==> src/rtl/mc_ctrl_pkg.sv <==
// rtl/mc_ctrl_pkg.sv - opcode, state and mux-select encodings for the multi-cycle control unit
package mc_ctrl_pkg;

  localparam logic [5:0] OP_R    = 6'b000000;
  localparam logic [5:0] OP_ADDI = 6'b001000;
  localparam logic [5:0] OP_LI   = 6'b100111;
  localparam logic [5:0] OP_LW   = 6'b100011;
  localparam logic [5:0] OP_SW   = 6'b101011;
  localparam logic [5:0] OP_J    = 6'b000010;
  localparam logic [5:0] OP_BEQ  = 6'b000100;
  localparam logic [5:0] OP_BNE  = 6'b000101;

  typedef enum logic [3:0] {
    ST_IDLE   = 4'd0,
    ST_FETCH  = 4'd1,
    ST_DECODE = 4'd2,
    ST_MEMADR = 4'd3,
    ST_MEMRD  = 4'd4,
    ST_MEMWB  = 4'd5,
    ST_MEMWR  = 4'd6,
    ST_EXEC   = 4'd7,
    ST_ALUWB  = 4'd8,
    ST_IEXEC  = 4'd9,
    ST_IWB    = 4'd10,
    ST_BRANCH = 4'd11,
    ST_JUMP   = 4'd12,
    ST_TRAP   = 4'd13
  } state_t;

  localparam logic [1:0] ALU_ADD   = 2'b00;
  localparam logic [1:0] ALU_SUB   = 2'b01;
  localparam logic [1:0] ALU_FUNCT = 2'b10;

  localparam logic [1:0] SRCB_REG     = 2'b00;
  localparam logic [1:0] SRCB_FOUR    = 2'b01;
  localparam logic [1:0] SRCB_IMM     = 2'b10;
  localparam logic [1:0] SRCB_IMM_SH2 = 2'b11;

  localparam logic [1:0] PCSRC_ALU    = 2'b00;
  localparam logic [1:0] PCSRC_ALUOUT = 2'b01;
  localparam logic [1:0] PCSRC_JUMP   = 2'b10;

endpackage

==> src/rtl/mc_control_unit_opclass.sv <==
// rtl/mc_control_unit_opclass.sv - opcode to post-DECODE state decoder with li/bne/lw qualifiers
module mc_opclass
  import mc_ctrl_pkg::*;
(
  input  logic [5:0] opcode,
  output state_t     next_state,
  output logic       is_li,
  output logic       is_bne,
  output logic       is_lw
);

  always_comb begin
    next_state = ST_TRAP;
    case (opcode)
      OP_R:          next_state = ST_EXEC;
      OP_ADDI, OP_LI: next_state = ST_IEXEC;
      OP_LW, OP_SW:  next_state = ST_MEMADR;
      OP_BEQ, OP_BNE: next_state = ST_BRANCH;
      OP_J:          next_state = ST_JUMP;
      default:       next_state = ST_TRAP;
    endcase
  end

  assign is_li  = (opcode == OP_LI);
  assign is_bne = (opcode == OP_BNE);
  assign is_lw  = (opcode == OP_LW);

endmodule

==> src/rtl/mc_control_unit.sv <==
// rtl/mc_control_unit.sv - multi-cycle MIPS control FSM owning the instruction register
module mc_control_unit
  import mc_ctrl_pkg::*;
#(
  parameter bit MEM_WAIT  = 1'b1,
  parameter bit TRAP_HALT = 1'b1,
  parameter int CNT_W     = 8
) (
  input  logic             clk,
  input  logic             rst_n,
  input  logic [31:0]      mem_rdata,
  input  logic             mem_ready,
  output logic [5:0]       opcode,
  output logic [5:0]       funct,
  output logic [4:0]       rs,
  output logic [4:0]       rt,
  output logic [4:0]       rd,
  output logic [4:0]       shamt,
  output logic [15:0]      imm,
  output logic [25:0]      jaddr,
  output logic             ir_write,
  output logic             pc_write,
  output logic             pc_write_cond,
  output logic             branch_ne,
  output logic             i_or_d,
  output logic             mem_read,
  output logic             mem_write,
  output logic             mem_to_reg,
  output logic             reg_dst,
  output logic             reg_write,
  output logic             alu_src_a,
  output logic             alu_a_zero,
  output logic [1:0]       alu_src_b,
  output logic [1:0]       pc_src,
  output logic [1:0]       alu_op,
  output logic             illegal,
  output logic [CNT_W-1:0] err_cnt,
  output logic [3:0]       state
);

  state_t           r_state;
  state_t           w_next;
  state_t           w_dec_next;
  logic [31:0]      r_ir;
  logic [CNT_W-1:0] r_err_cnt;
  logic             w_ready;
  logic             w_is_li;
  logic             w_is_bne;
  logic             w_is_lw;

  assign w_ready = MEM_WAIT ? mem_ready : 1'b1;

  mc_opclass u_opclass (
    .opcode     (r_ir[31:26]),
    .next_state (w_dec_next),
    .is_li      (w_is_li),
    .is_bne     (w_is_bne),
    .is_lw      (w_is_lw)
  );

  always_ff @(posedge clk or negedge rst_n) begin
    if (!rst_n) begin
      r_state <= ST_IDLE;
    end else begin
      r_state <= w_next;
    end
  end

  always_ff @(posedge clk or negedge rst_n) begin
    if (!rst_n) begin
      r_ir <= '0;
    end else if (ir_write) begin
      r_ir <= mem_rdata;
    end
  end

  // Counted on the DECODE->TRAP transition so a halted trap counts only once.
  always_ff @(posedge clk or negedge rst_n) begin
    if (!rst_n) begin
      r_err_cnt <= '0;
    end else if (r_state == ST_DECODE && w_dec_next == ST_TRAP && r_err_cnt != '1) begin
      r_err_cnt <= r_err_cnt + {{(CNT_W-1){1'b0}}, 1'b1};
    end
  end

  always_comb begin
    w_next        = r_state;
    ir_write      = 1'b0;
    pc_write      = 1'b0;
    pc_write_cond = 1'b0;
    branch_ne     = 1'b0;
    i_or_d        = 1'b0;
    mem_read      = 1'b0;
    mem_write     = 1'b0;
    mem_to_reg    = 1'b0;
    reg_dst       = 1'b0;
    reg_write     = 1'b0;
    alu_src_a     = 1'b0;
    alu_a_zero    = 1'b0;
    alu_src_b     = SRCB_REG;
    pc_src        = PCSRC_ALU;
    alu_op        = ALU_ADD;
    illegal       = 1'b0;
    case (r_state)
      ST_IDLE: w_next = ST_FETCH;
      ST_FETCH: begin
        mem_read  = 1'b1;
        alu_src_b = SRCB_FOUR;
        ir_write  = w_ready;
        pc_write  = w_ready;
        if (w_ready) w_next = ST_DECODE;
      end
      ST_DECODE: begin
        alu_src_b = SRCB_IMM_SH2;
        w_next    = w_dec_next;
      end
      ST_MEMADR: begin
        alu_src_a = 1'b1;
        alu_src_b = SRCB_IMM;
        w_next    = w_is_lw ? ST_MEMRD : ST_MEMWR;
      end
      ST_MEMRD: begin
        mem_read = 1'b1;
        i_or_d   = 1'b1;
        if (w_ready) w_next = ST_MEMWB;
      end
      ST_MEMWB: begin
        reg_write  = 1'b1;
        mem_to_reg = 1'b1;
        w_next     = ST_FETCH;
      end
      ST_MEMWR: begin
        mem_write = 1'b1;
        i_or_d    = 1'b1;
        if (w_ready) w_next = ST_FETCH;
      end
      ST_EXEC: begin
        alu_src_a = 1'b1;
        alu_op    = ALU_FUNCT;
        w_next    = ST_ALUWB;
      end
      ST_ALUWB: begin
        reg_write = 1'b1;
        reg_dst   = 1'b1;
        w_next    = ST_FETCH;
      end
      ST_IEXEC: begin
        alu_src_a  = 1'b1;
        alu_src_b  = SRCB_IMM;
        alu_a_zero = w_is_li;
        w_next     = ST_IWB;
      end
      ST_IWB: begin
        reg_write = 1'b1;
        w_next    = ST_FETCH;
      end
      ST_BRANCH: begin
        alu_src_a     = 1'b1;
        alu_op        = ALU_SUB;
        pc_src        = PCSRC_ALUOUT;
        pc_write_cond = 1'b1;
        branch_ne     = w_is_bne;
        w_next        = ST_FETCH;
      end
      ST_JUMP: begin
        pc_write = 1'b1;
        pc_src   = PCSRC_JUMP;
        w_next   = ST_FETCH;
      end
      ST_TRAP: begin
        illegal = 1'b1;
        w_next  = TRAP_HALT ? ST_TRAP : ST_FETCH;
      end
      default: w_next = ST_IDLE;
    endcase
  end

  assign opcode  = r_ir[31:26];
  assign rs      = r_ir[25:21];
  assign rt      = r_ir[20:16];
  assign rd      = r_ir[15:11];
  assign shamt   = r_ir[10:6];
  assign funct   = r_ir[5:0];
  assign imm     = r_ir[15:0];
  assign jaddr   = r_ir[25:0];
  assign err_cnt = r_err_cnt;
  assign state   = r_state;

endmodule

==> config.mk <==
export PLATFORM = ihp-sg13g2
export DESIGN_NAME = mc_control_unit
export DESIGN_NICKNAME = d
export VERILOG_FILES = /design/src/rtl/mc_ctrl_pkg.sv /design/src/rtl/mc_control_unit_opclass.sv /design/src/rtl/mc_control_unit.sv
export SDC_FILE = /design/constraint.sdc
export NUM_CORES = 1
export LEC_CHECK = 0
export BUFFER_PORTS_ARGS = -buffer_cell sg13g2_buf_1
export CORE_MARGIN = 17
export CORE_UTILIZATION = 40
export DETAILED_ROUTE_END_ITERATION = 8
export GPL_TIMING_DRIVEN = 0
export PLACE_DENSITY = 0.7
export SLEW_MARGIN = 20
export SYNTH_ARGS = -nofsm -noshare
export SYNTH_HDL_FRONTEND = slang
export SYNTH_SLANG_ARGS = --single-unit
==> constraint.sdc <==
create_clock -name clk -period 2.3 [get_ports clk]
set_clock_uncertainty 0.2 [all_clocks]
set_input_delay 0 -clock clk [delete_from_list [all_inputs] [get_ports clk]]
set_output_delay 0 -clock clk [all_outputs]
set_load 0.05 [all_outputs]
# After elaboration in Yosys (flattened, before gate mapping)
# Cells that the tools add are included.
[word_totals]
wordCells = 65
output_inout_bits = 105
reg_bits = 44
inputBits = 35
[op_classes]
reduce_logical = 14
addsub = 1
muxes = 22
eq_ne = 25
[op_table]
columns = ["operator", "n"]
rows = [
  ["$pmux W4 S9", 1],
  ["$eq A4 B4 Y1 const B", 7],
  ["$pmux W4 S5", 1],
  ["$eq A6 B6 Y1 const B", 3],
  ["$eq A4 B3 Y1 const B", 4],
  ["$eq A6 B3 Y1 const B", 2],
  ["$mux W1", 12],
  ["$mux W4", 3],
  ["$reduce_or A2 Y1", 6],
  ["$add A8 B1 Y8 const B", 1],
  ["$eq A4 B2 Y1 const B", 2],
  ["$ne A8 B8 Y1 const B", 1],
  ["$pmux W2 S2", 2],
  ["$eq A6 B2 Y1 const B", 1],
  ["$eq A6 B4 Y1 const B", 1],
  ["$logic_not A6 Y1", 1],
  ["$ne A2 B2 Y1 const B", 3],
  ["$pmux W2 S3", 1],
  ["$reduce_or A6 Y1", 1],
  ["$eq A4 B1 Y1 const B", 1],
  ["$logic_not A4 Y1", 1],
  ["$reduce_or A4 Y1", 1],
  ["$reduce_and A3 Y1", 1],
  ["$reduce_or A3 Y1", 1],
  ["3 further kinds", 4],
]

# Longest topological paths before layout
# Gate-level depths: netlist of run 1.
[logic_depth]
word_depth = 6
mapped_depth = 7
mapped_depth_nobuf = 5

# Hierarchy
# A second synthesis of run 1 with hierarchy kept.
[unflattened]
cells_unflattened = 241
hier_area_um2 = 4225.6
[modules_own_cells]
columns = ["module", "cells_each", "instances", "area_each_um2"]
rows = [
  ["mc_control_unit", 216, 1, 3978.9],
  ["mc_opclass", 25, 1, 246.7],
]

# Least setup slack after synthesis of run 1
# No wires, ideal clock.
[synth_path]
path_type = "reg-to-output"
startpoint = "register r_state[2] (netlist: state[2])"
endpoint = "output pc_write"
t_arrival_ns = 1.524
stages_incl_launch_ff = 5
slack_ns = 0.576
t_required_ns = 2.100
n_path_buf = 1
cell_sequence = "dfrbpq_1 buf_1 nand2_1 nor3_1 or2_1"
[synth_via]
elab_chain_len = 2
word_cells_on_any_way = 3
classes_between = "eq/ne: 2; mux: 1"
[synth_lines]
columns = ["element", "line", "rtl"]
rows = [
  ["from (decl)", "mc_control_unit.sv:41", "state_t r_state;"],
  ["from (signal assigned)", "mc_control_unit.sv:65", "r_state <= w_next;"],
  ["$eq A4 B4 Y1 / $eq A4 B1 Y1 (equally long branches)", "mc_control_unit.sv:104", "case (r_state)"],
  ["$pmux W1 S2 (*)", "mc_control_unit.sv:104", ""],
  ["to (decl)", "mc_control_unit.sv:22", "output logic pc_write,"],
]
# Mark *: on every way between the ends. The rest lies on a longest branch, timed or not.

# Worst setup path after layout of run 1
[layout_path]
startpoint = "register r_ir[29]"
endpoint = "register r_err_cnt[6] (netlist: err_cnt[6])"
[layout_via]
elab_chain_len = 6
word_cells_on_any_way = 15
classes_between = "eq/ne: 8; mux: 1; reduce/logical: 6"
[layout_lines]
columns = ["element", "line", "rtl"]
rows = [
  ["from (decl)", "mc_control_unit.sv:44", "logic [31:0] r_ir;"],
  ["from (signal assigned)", "mc_control_unit.sv:73", "r_ir <= mem_rdata;"],
  ["$eq A6 B3 Y1 (tied with other cells)", "mc_control_unit_opclass.sv:14", "case (opcode)"],
  ["$reduce_or A2 Y1", "mc_control_unit_opclass.sv:14", ""],
  ["$pmux W4 S5 (*)", "mc_control_unit_opclass.sv:14", ""],
  ["$eq A4 B4 Y1 (*)", "mc_control_unit.sv:81", "end else if (r_state == ST_DECODE && w_dec_next == ST_TRAP && r_err_cnt != '1) begin"],
  ["$logic_and A1 B1 Y1 (*) (2 in a row)", "mc_control_unit.sv:81", ""],
  ["to (signal assigned)", "mc_control_unit.sv:82", "r_err_cnt <= r_err_cnt + {{(CNT_W-1){1'b0}}, 1'b1};"],
  ["to (decl)", "mc_control_unit.sv:45", "logic [CNT_W-1:0] r_err_cnt;"],
]
# Marked as above.
# A chain may end at the register's enable or synchronous reset.

==> results of run 1 <==
-- per-stage QoR --
| stage | area, sq um | utilization, % | cells | worst slack (ns) | power [uW] |
|---|---|---|---|---|---|
| 2_1_floorplan | 4330 | - | 250 | 0.576 | 3820 |
| 3_3_place_gp | 5340 | 50.5 | 389 | 0.774 | 4410 |
| 3_5_place_dp | 5490 | 51.9 | 409 | 0.595 | 4500 |
| 4_1_cts | 6200 | 58.6 | 456 | 0.569 | 4860 |
| 5_1_grt | 6200 | 58.6 | 456 | 0.408 | 5080 |
| 6_report | 6200 | 58.6 | 456 | 0.580 | 4840 |
-- state kept, by name, summed over array words and instances (netlist names) --
register  flops
r_ir         32
err_cnt       8
state         4
-- power groups by stage --
stage	combinational (uW)	sequential [uW]	clock [uW]
floorplan	1600	2220	0
global placement	2710	1700	0
detailed placement	2790	1710	0
CTS	2830	1690	337
global route	2980	1740	361
finish	2820	1700	324
-- worst reg2reg max path: stages (launching register included) --
cell,delay (ns)
dfrbpq_1,0.23
buf_16,0.10
buf_1,0.16
a21oi_2,0.09
mux2_1,0.13
a221oi_1,0.37
nand3_1,0.18
mux2_1,0.16
-- cell usage in the layout (no fill, tap or decap), types with 2 or more instances in the layout --
master and count:
o21ai_1 11, xor2_1 5, buf_8 3, dlygate4sd3_1 34, nor2_1 16, a21o_1 2
or2_1 3, nor3_1 13, buf_1 208, nor2b_1 4, a21oi_1 7, nand2_1 11
inv_1 11, and2_1 4, nand2b_1 6, buf_4 10, a221oi_1 2, buf_2 3
nand4_1 7, nand3_1 9, mux2_1 31, dfrbpq_1 44, nor4_1 2
-- worst paths after layout --
kind | from | end | slack, ns
worst max register to register | r_ir[29] | err_cnt[6] | 0.58
worst max-delay path | r_ir[29] | err_cnt[6] | 0.58
max in group asynchronous | rst_n | r_ir[25] | 1.02
worst min-delay path | err_cnt[3] | err_cnt[3] | 0.09
min in group asynchronous | rst_n | err_cnt[7] | 0.29
worst min register to register | err_cnt[3] | err_cnt[3] | 0.09
-- area by class of cell --
class	instances	share of cell area (%)
buffer	57	8.29
inverter	7	0.615
clock inverter	4	0.351
multi-input combinational	142	26.3
timing repair buffer	193	27.6
clock buffer	9	2.11
sequential	44	34.8
-- cell families after synthesis --
kind of cell,Yosys count
buf+inv,64
xor+xnor,6
simple gates,81
compound gates,23
flops,44
mux,32
-- layer usage --
layer   global-route usage (%)  vias to the layer above
Metal1                       -                     1260
Metal2                    24.6                     1091
Metal3                    11.0                       63
Metal4                       0                        0
Metal5                       0                        -
==> results.py, run 1 <==
metrics = {
    "cts": {
        "cts_tree": "built",
        "numClockSinks": 44,
        "cts-root-buf": "buf_4",
        "cts.path.max_buffers": 2,
        "cts.clk_slew.worst_paths_ns": 0.04,
        "clk_latency_ns": 0.22,
        "h-tree-depth": 3,
        "hold_buffers": 34,
        "postCtsSetupRepairBufs": 0,
        "post_cts_resized": 0,
        "numCtsBuffers": 9,
    },
    "yosys": {
        "yosys.area_share.xor_xnor_pct": 2.01,
        "synth_comb_area_leader": "simple AND/OR/NAND/NOR gates",
        "netlist_instances": 250,
        "synth_compound_area_share_pct": 5.36,
        "synthTopCellsByCount": "buf_1 (49), dfrbpq_1 (44), mux2_1 (31)",
        "netlist_area_sq_um": 4330,
        "synth_top_area_share_pct": 49.7,
        "synth.area.mux_share_pct": 13.4,
        "synth_top_cell_by_area": "dfrbpq_1",
        "synth_most_common_cell": "buf_1",
        "synth_nets": 285,
        "ys_ff_latch": 44,
        "synth_warnings": 1,
        "synthFlopType": "dfrbpq_1",
        "ys_seq_area_share_pct": 49.7,
        "synth.area.top_cells": "dfrbpq_1 (50%), mux2_1 (13%), buf_1 (8.2%), nor3_1 (2.7%), nor2_1 (2.7%)",
        "synth_area_per_cell_sq_um": 17.3,
        "synth_cell_types": 32,
        "synthSimpleGateAreaFrac_pct": 16.7,
    },
    "min_path": {
        "hold_path_class": "register to register",
        "hold_depth": 1,
    },
    "detailed_routing": {
        "dr_wl_metal3_um": 4310,
        "wl_metal4_um": 246,
        "first_pass_iters": 4,
        "ant_nets": 0,
        "maxUsedRoutingLayer": "Metal4",
        "wire_per_inst_um": 25.4,
        "via_per_inst": 5.29,
        "first_iter_violations": 131,
        "routed_wirelength_um": 11600,
        "drcViolationCount": 0,
        "num_vias": 2414,
        "drt-metal2-wl_um": 7010,
    },
    "run": {
        "drv_cap": 0,
    },
    "timing": {
        "max_freq_mhz": 582,
        "max_slew_margin_pct": 83.1,
        "finalCritPeriodShare_pct": 74.8,
        "drv_slew": 0,
        "hold_viol_final": 0,
        "period_minus_slack_ns": 1.72,
        "timing.setup.tns_ns": 0,
        "drv_fanout": 0,
        "rsz0062_at_grt": "false",
        "tightest_slew_ns": 0.425,
        "holdWs_ns": 0.0898,
        "setup_viol": 0,
    },
    "power_and_ir_drop": {
        "p_seq_share_pct": 35.1,
        "pwr-share-clk_pct": 6.7,
        "power_density_nw_per_um2": 781,
        "swShare_pct": 48.4,
        "power_leakage_uw": 0.318,
        "ir_worst_vdd_v": 0.00748,
        "p_int_uw": 2500,
        "switchingPower_uw": 2340,
        "combPwrFrac_pct": 58.2,
    },
    "layout": {
        "multi_input_area_sq_um": 1630,
        "register_area_sq_um": 2160,
        "antenna_cells": 0,
        "nNetsFinal": 489,
        "drive_gt1_share_pct": 4.61,
        "fill_cells": 558,
        "syn2layout_area_growth_pct": 42.9,
    },
    "setup_path": {
        "crit_path_frequent_cell": "mux2_1",
        "crit_path_end_kind": "register",
        "cp.required_ns": 2.21,
        "ff2ff_path_depth": 7,
        "worstPathCellList": "buf_16 > buf_1 > a21oi_2 > mux2_1 > a221oi_1 > nand3_1 > mux2_1",
        "path_delay_family": "compound AO/OA/AOI/OAI gates",
        "crit_type": "register to register",
        "worstSetupPathDepth": 7,
        "slowest_stage": "a221oi_1",
        "crit_fanout": 8,
        "start_kind": "register",
        "slowest_delay_ns": 0.37,
        "cp_num_buf_inv": 2,
        "cp_data_arrival_time_ns": 1.63,
    },
    "global_routing": {
        "grt_pass1_vias": 2457,
        "grtUsageTotal_pct": 8.45,
        "grt_start_max_net_pins": 9,
        "grt_pass1_wl_um": 18100,
        "antenna_found_initial": 0,
        "overflow": 0,
    },
    "floorplanning": {
        "die_y_um": 138,
        "dieArea_sq_um": 19100,
        "rows": 27,
        "start_util_pct": 41.0,
        "die_w_um": 138,
        "tap_cells": 0,
        "ios": 140,
        "core_area_sq_um": 10600,
    },
    "place": {
        "dp_hpwl_um": 8820,
        "io_buffer_count": 139,
        "place_congestion": 0.526,
    },
    "status": {
        "status": "finished clean",
    },
}
(Power assumes the default switching activity.)
==> run 2, diff against run 1 <==
--- a/config.mk
+++ b/config.mk
@@ -5,12 +5,13 @@
 export SDC_FILE = /design/constraint.sdc
 export NUM_CORES = 1
 export LEC_CHECK = 0
+export ABC_AREA = 1
 export BUFFER_PORTS_ARGS = -buffer_cell sg13g2_buf_1
 export CORE_MARGIN = 17
 export CORE_UTILIZATION = 40
 export DETAILED_ROUTE_END_ITERATION = 8
 export GPL_TIMING_DRIVEN = 0
-export PLACE_DENSITY = 0.7
+export PLACE_DENSITY = 0.71
 export SLEW_MARGIN = 20
 export SYNTH_ARGS = -nofsm -noshare
 export SYNTH_HDL_FRONTEND = slang
==> constraint.sdc (replaced) <==
create_clock -name clk -period 1.6 [get_ports clk]
set_clock_uncertainty 0.2 [all_clocks]
set_input_delay 0 -clock clk [delete_from_list [all_inputs] [get_ports clk]]
set_output_delay 0 -clock clk [all_outputs]
set_load 0.05 [all_outputs]
==> results.py, run 2 <==
metrics = {
    "status": {
        "status": "finished clean",
    },
    "setup_path": {
        "ff2ff_setup_slack_ns": 0.08,
        "path_delay_family": "buffers and inverters",
        "crit_fanout": 5,
        "worstSetupStartpoint": "state[2]",
        "worstReg2RegStart": "state[2]",
        "ff2ff_path_depth": 6,
        "endpoint": "r_ir[25]",
        "crit_type": "register to register",
        "slowest_delay_ns": 0.38,
        "worstSetupPathDepth": 6,
        "start_kind": "register",
        "crit_path_end_kind": "register",
        "rr_endpoint": "r_ir[25]",
        "worstPathCellList": "nor2_2 > nand2_2 > nor2b_2 > buf_2 > mux2_1 > dlygate4sd3_1",
        "cp.required_ns": 1.51,
        "cp_num_buf_inv": 2,
        "cp_data_arrival_time_ns": 1.43,
        "slowest_stage": "dlygate4sd3_1",
    },
    "detailed_routing": {
        "routed_wirelength_um": 11100,
        "first_pass_iters": 4,
        "via_per_inst": 4.90,
        "first_iter_violations": 110,
        "drcViolationCount": 0,
        "wire_per_inst_um": 23.7,
        "num_vias": 2305,
        "ant_nets": 0,
    },
    "cts": {
        "numClockSinks": 44,
        "h-tree-depth": 3,
        "cts_tree": "built",
        "numCtsBuffers": 9,
        "cts.clk_slew.worst_paths_ns": 0.05,
        "clk_latency_ns": 0.23,
        "cts.path.max_buffers": 2,
        "cts-root-buf": "buf_4",
    },
    "yosys": {
        "synth_nets": 295,
        "netlist_area_sq_um": 4190,
        "synth_top_area_share_pct": 51.4,
        "synth_area_per_cell_sq_um": 16.1,
        "ys_ff_latch": 44,
        "synth_cell_types": 26,
        "synthSimpleGateAreaFrac_pct": 19.1,
        "netlist_instances": 260,
        "synth.area.mux_share_pct": 11.7,
        "synth_comb_area_leader": "simple AND/OR/NAND/NOR gates",
        "synth_warnings": 1,
        "yosys.area_share.xor_xnor_pct": 2.08,
        "synth.area.top_cells": "dfrbpq_1 (51%), mux2_1 (12%), buf_1 (7.6%), nand2_1 (7.1%), nor2_1 (3.6%)",
        "ys_seq_area_share_pct": 51.4,
        "synthTopCellsByCount": "buf_1 (44), dfrbpq_1 (44), nand2_1 (41)",
        "synth_compound_area_share_pct": 3.42,
        "synthFlopType": "dfrbpq_1",
        "synth_top_cell_by_area": "dfrbpq_1",
    },
    "floorplanning": {
        "tap_cells": 0,
        "core_area_sq_um": 10000,
        "die_y_um": 136,
        "die_w_um": 136,
        "ios": 140,
        "rows": 26,
        "dieArea_sq_um": 18600,
        "start_util_pct": 41.9,
    },
    "power_and_ir_drop": {
        "p_seq_share_pct": 35.9,
        "ir_worst_vdd_v": 0.0164,
        "p_int_uw": 3520,
        "switchingPower_uw": 3300,
        "power_leakage_uw": 0.281,
        "swShare_pct": 48.4,
        "pwr-share-clk_pct": 6.7,
        "combPwrFrac_pct": 57.4,
        "power_density_nw_per_um2": 1100,
    },
    "timing": {
        "max_freq_mhz": 656,
        "tightest_slew_ns": 0.268,
        "rsz0062_at_grt": "false",
        "hold_viol_final": 0,
        "setup_viol": 0,
        "timing.setup.tns_ns": 0,
        "max_slew_margin_pct": 89.3,
        "period_minus_slack_ns": 1.52,
        "drv_slew": 0,
        "finalCritPeriodShare_pct": 95.3,
        "drv_fanout": 0,
        "holdWs_ns": 0.101,
    },
    "global_routing": {
        "grtUsageTotal_pct": 8.24,
        "grt_start_max_net_pins": 9,
        "grt_pass1_vias": 2430,
        "grt_pass1_wl_um": 16800,
        "antenna_found_initial": 0,
        "overflow": 0,
    },
    "layout": {
        "syn2layout_area_growth_pct": 47.8,
        "largest_reg_flops": 32,
        "layout_common_cells": "buf_1 (198), dfrbpq_1 (42), nand2_1 (40)",
        "nNetsFinal": 503,
        "drive_gt1_share_pct": 7.02,
        "final_common_cell": "buf_1",
        "antenna_cells": 0,
        "regMostFlops": "r_ir",
    },
    "min_path": {
        "hold_path_class": "register to register",
    },
    "place": {
        "dp_hpwl_um": 8240,
        "io_buffer_count": 139,
        "place_congestion": 0.575,
    },
    "run": {
        "drv_cap": 0,
    },
}
-- run 2: changes by cell type after synthesis, sizes merged, moves of 5 or more --
cell,before,now
nand3,9,14
mux2,32,27
nand2b,6,1
nand2,11,44
buf,57,49
inv,7,22
nand4,7,2
a21oi,8,2
nor2,17,24
nor3,13,4
-- run 2: worst reg2reg max path, stage delays in order, from the launching register on --
cell           delay, ns
dfrbpq_1            0.23
nor2_2              0.12
nand2_2             0.08
nor2b_2             0.11
buf_2               0.12
mux2_1              0.16
dlygate4sd3_1       0.38
-- run 2: worst min-delay path by stage --
stage | start | to | slack [ns] | depth (start not counted)
5_1_grt | mem_rdata[7] | r_ir[7] | 0.10 | 3
3_5_place_dp | mem_rdata[26] | r_ir[26] | -0.03 | 3
3_3_place_gp | mem_rdata[30] | r_ir[30] | -0.04 | 3
6_report | err_cnt[3] | err_cnt[3] | 0.10 | 2
2_1_floorplan | rst_n | err_cnt[0] | -0.10 | 0
4_1_cts | mem_rdata[30] | r_ir[30] | 0.10 | 4
-- run 2: cell type report --
cell class / count / area (sq um)
sequential: 44 / 2160
buffer: 49 / 399
multi-input combinational: 145 / 1530
clock buffer: 9 / 131
fill: 521 / 3800
inverter: 22 / 129
timing repair buffer: 197 / 1830
clock inverter: 4 / 21.8
-- run 2: logic make-up after synthesis --
group | after synthesis
compound gates | 15
xor+xnor | 6
buf+inv | 71
flops | 44
mux | 27
simple gates | 97
-- run 2: timing repair --
item	in CTS	in global routing
setup buffers	0	7
hold buffers	40	0
endpoints found under the hold margin	37	0
gates resized for setup	10	5
endpoints found under the setup margin	6	8
pin swaps	0	1
-- run 2: power groups by stage --
stage / logic [uW] / clock network (uW) / registers (uW)
after floorplan: 2070 / 0 / 3190
after global placement: 3630 / 0 / 2440
after detailed placement: 3700 / 0 / 2450
after CTS: 3870 / 472 / 2440
after global routing: 4150 / 513 / 2500
final: 3920 / 456 / 2450
-- run 2: through the flow --
step	cell area [sq um]	power, uW	cells	setup WS [ns]	util, %
final	6200	6820	470	0.0751	62.0
after global routing	6200	7160	470	0.00203	62.0
after CTS	6130	6790	464	0.0174	61.3
after detailed placement	5290	6150	411	-0.180	52.9
after global placement	5200	6070	399	0.0725	52.0
after floorplan	4190	5260	260	0.0846	-
-- run 2: metal layers --
| metal | routed length [um] | GRT usage [%] | part of all wire (%) | vias to the layer above |
|---|---|---|---|---|
| Metal4 | 197 | 0 | 1.8 | 0 |
| Metal5 | 0 | 0 | 0 | - |
| Metal1 | - | - | - | 1239 |
| Metal3 | 4680 | 12.2 | 42 | 36 |
| Metal2 | 6250 | 22.0 | 56 | 1030 |
==> run 3, diff against run 2 <==
--- a/config.mk
+++ b/config.mk
@@ -7,11 +7,13 @@
 export LEC_CHECK = 0
 export ABC_AREA = 1
 export BUFFER_PORTS_ARGS = -buffer_cell sg13g2_buf_1
+export CELL_PAD_IN_SITES_DETAIL_PLACEMENT = 1
+export CELL_PAD_IN_SITES_GLOBAL_PLACEMENT = 2
 export CORE_MARGIN = 17
-export CORE_UTILIZATION = 40
+export CORE_UTILIZATION = 27
 export DETAILED_ROUTE_END_ITERATION = 8
 export GPL_TIMING_DRIVEN = 0
-export PLACE_DENSITY = 0.71
+export PLACE_DENSITY = 0.79
 export SLEW_MARGIN = 20
 export SYNTH_ARGS = -nofsm -noshare
 export SYNTH_HDL_FRONTEND = slang
==> constraint.sdc (replaced) <==
create_clock -name clk -period 1.6 [get_ports clk]
set_clock_uncertainty 0.2 [all_clocks]
set_input_delay 0.16 -clock clk [delete_from_list [all_inputs] [get_ports clk]]
set_output_delay 0.16 -clock clk [all_outputs]
set_load 0.05 [all_outputs]
==> results.py, run 3 (synthesized netlist as in run 2, its figures left out) <==
metrics = {
    "place": {
        "dp_hpwl_um": 9280,
        "dpl.cell_count": 410,
        "io_buffer_count": 139,
        "place_congestion": 0.564,
    },
    "detailed_routing": {
        "first_iter_violations": 58,
        "dr_wl_metal3_um": 5330,
        "drcViolationCount": 0,
        "routed_wirelength_um": 11800,
        "ant_nets": 0,
        "first_pass_iters": 6,
        "num_vias": 2202,
        "drt-metal2-wl_um": 6420,
        "via_per_inst": 4.78,
        "wire_per_inst_um": 25.5,
        "wl_metal4_um": 19,
    },
    "layout": {
        "largest_reg_flops": 32,
        "nNetsFinal": 494,
        "final_common_cell": "buf_1",
        "postLayoutCoreUtil_pct": 40.4,
        "antenna_cells": 0,
        "layout_common_cells": "buf_1 (193), dfrbpq_1 (42), nand2_1 (40)",
        "fill_cells": 1107,
        "syn2layout_area_growth_pct": 44.8,
        "regMostFlops": "r_ir",
        "drive_gt1_share_pct": 8.24,
        "fin_cells": 461,
        "multi_input_area_sq_um": 1540,
        "register_area_sq_um": 2160,
    },
    "setup_path": {
        "cp_data_arrival_time_ns": 1.15,
        "start_kind": "register",
        "rr_endpoint": "r_ir[13]",
        "worstReg2RegStart": "state[1]",
        "ff2ff_setup_slack_ns": 0.13,
        "crit_fanout": 8,
        "crit_type": "register to output port",
        "ff2ff_path_depth": 7,
        "crit_path_end_kind": "output port",
        "cp.required_ns": 1.24,
    },
    "timing": {
        "drv_fanout": 0,
        "max_freq_mhz": 663,
        "setup_viol": 0,
        "finalCritPeriodShare_pct": 94.3,
        "hold_viol_final": 0,
        "max_slew_margin_pct": 89.1,
        "rsz0062_at_grt": "true",
        "drv_slew": 0,
        "holdWs_ns": 0.0267,
        "tightest_slew_ns": 0.273,
        "timing.setup.tns_ns": 0,
        "period_minus_slack_ns": 1.51,
    },
    "run": {
        "drv_cap": 0,
    },
    "power_and_ir_drop": {
        "power_density_nw_per_um2": 1110,
        "total_power_uw": 6730,
        "ir_worst_vdd_v": 0.0117,
        "power_leakage_uw": 0.551,
    },
    "global_routing": {
        "grt_pass1_vias": 2513,
        "antenna_found_initial": 0,
        "grt_pass1_wl_um": 18300,
        "overflow": 0,
        "grtUsageTotal_pct": 6.42,
        "grt_start_max_net_pins": 9,
    },
    "floorplanning": {
        "die_w_um": 159,
        "die_y_um": 159,
        "start_util_pct": 27.9,
        "ios": 140,
        "rows": 32,
        "tap_cells": 0,
        "core_area_sq_um": 15000,
        "dieArea_sq_um": 25200,
    },
    "min_path": {
        "hold_path_class": "input pin to register",
        "hp-start": "mem_ready",
        "whs_endpoint": "state[2]",
        "hold_depth": 5,
    },
    "status": {
        "status": "finished clean",
    },
    "cts": {
        "h-tree-depth": 3,
        "clk_latency_ns": 0.23,
        "numClockSinks": 44,
        "cts.path.max_buffers": 2,
        "cts-root-buf": "buf_4",
        "cts_tree": "built",
        "numCtsBuffers": 9,
        "cts.clk_slew.worst_paths_ns": 0.05,
    },
}
## run 3: per-layer routing
| metal | GRT usage (%) | up-vias | share of wire [%] |
|---|---|---|---|
| Metal1 | - | 1223 | - |
| Metal2 | 15.8 | 973 | 55 |
| Metal3 | 10.5 | 6 | 45 |
| Metal4 | 0 | 0 | 0.16 |
| Metal5 | 0 | - | 0 |
## run 3: metrics by stage
stage	cell area, sq um	setup slack, ns
finish	6070	0.0920
global route	6070	-0.00764
CTS	6020	0.00231
detailed placement	5300	-0.209
global placement	5220	-0.145
floorplan	4210	0.000781
## run 3: layout make-up
| cell class | count | share of cell area, % |
|---|---|---|
| Buffer | 49 | 6.57 |
| Clock buffer | 9 | 2.15 |
| Clock inverter | 4 | 0.359 |
| Inverter | 22 | 2.06 |
| Multi-Input combinational cell | 145 | 25.4 |
| Sequential cell | 44 | 35.6 |
| Timing Repair Buffer | 188 | 27.9 |
## run 3: worst max path at each step
stage / from / to / slack, ns / cells after the start
floorplan: state[0] / reg_write / 0.0008 / 5
global placement: rst_n / r_ir[11] / -0.15 / 1
detailed placement: state[0] / pc_write / -0.21 / 9
CTS: state[1] / pc_write / 0.002 / 8
global route: state[0] / pc_write / -0.008 / 9
finish: state[1] / pc_write / 0.09 / 8
## run 3: where the power goes
group,internal (uW),total (uW),switching [uW]
sequential,2170,2450,274
combinational,1040,3820,2780
clock,214,462,247
## run 3: worst max-delay path, cell delays in order (launching register included)
cell and delay [ns]:
dfrbpq_1 0.24, nor2_2 0.09, nand2_2 0.08, nor2b_2 0.09, buf_8 0.10, buf_8 0.07
buf_8 0.07, or2_1 0.08, buf_8 0.09
## run 3: what timing repair did
item / 4_1_cts / 5_1_grt
setup buffers: 4 / 2
setup endpoints to repair: 28 / 5
gates resized for setup: 7 / 8
endpoints found under the hold margin: 32 / 0
pin swaps: 2 / 1
hold buffers: 32 / 0
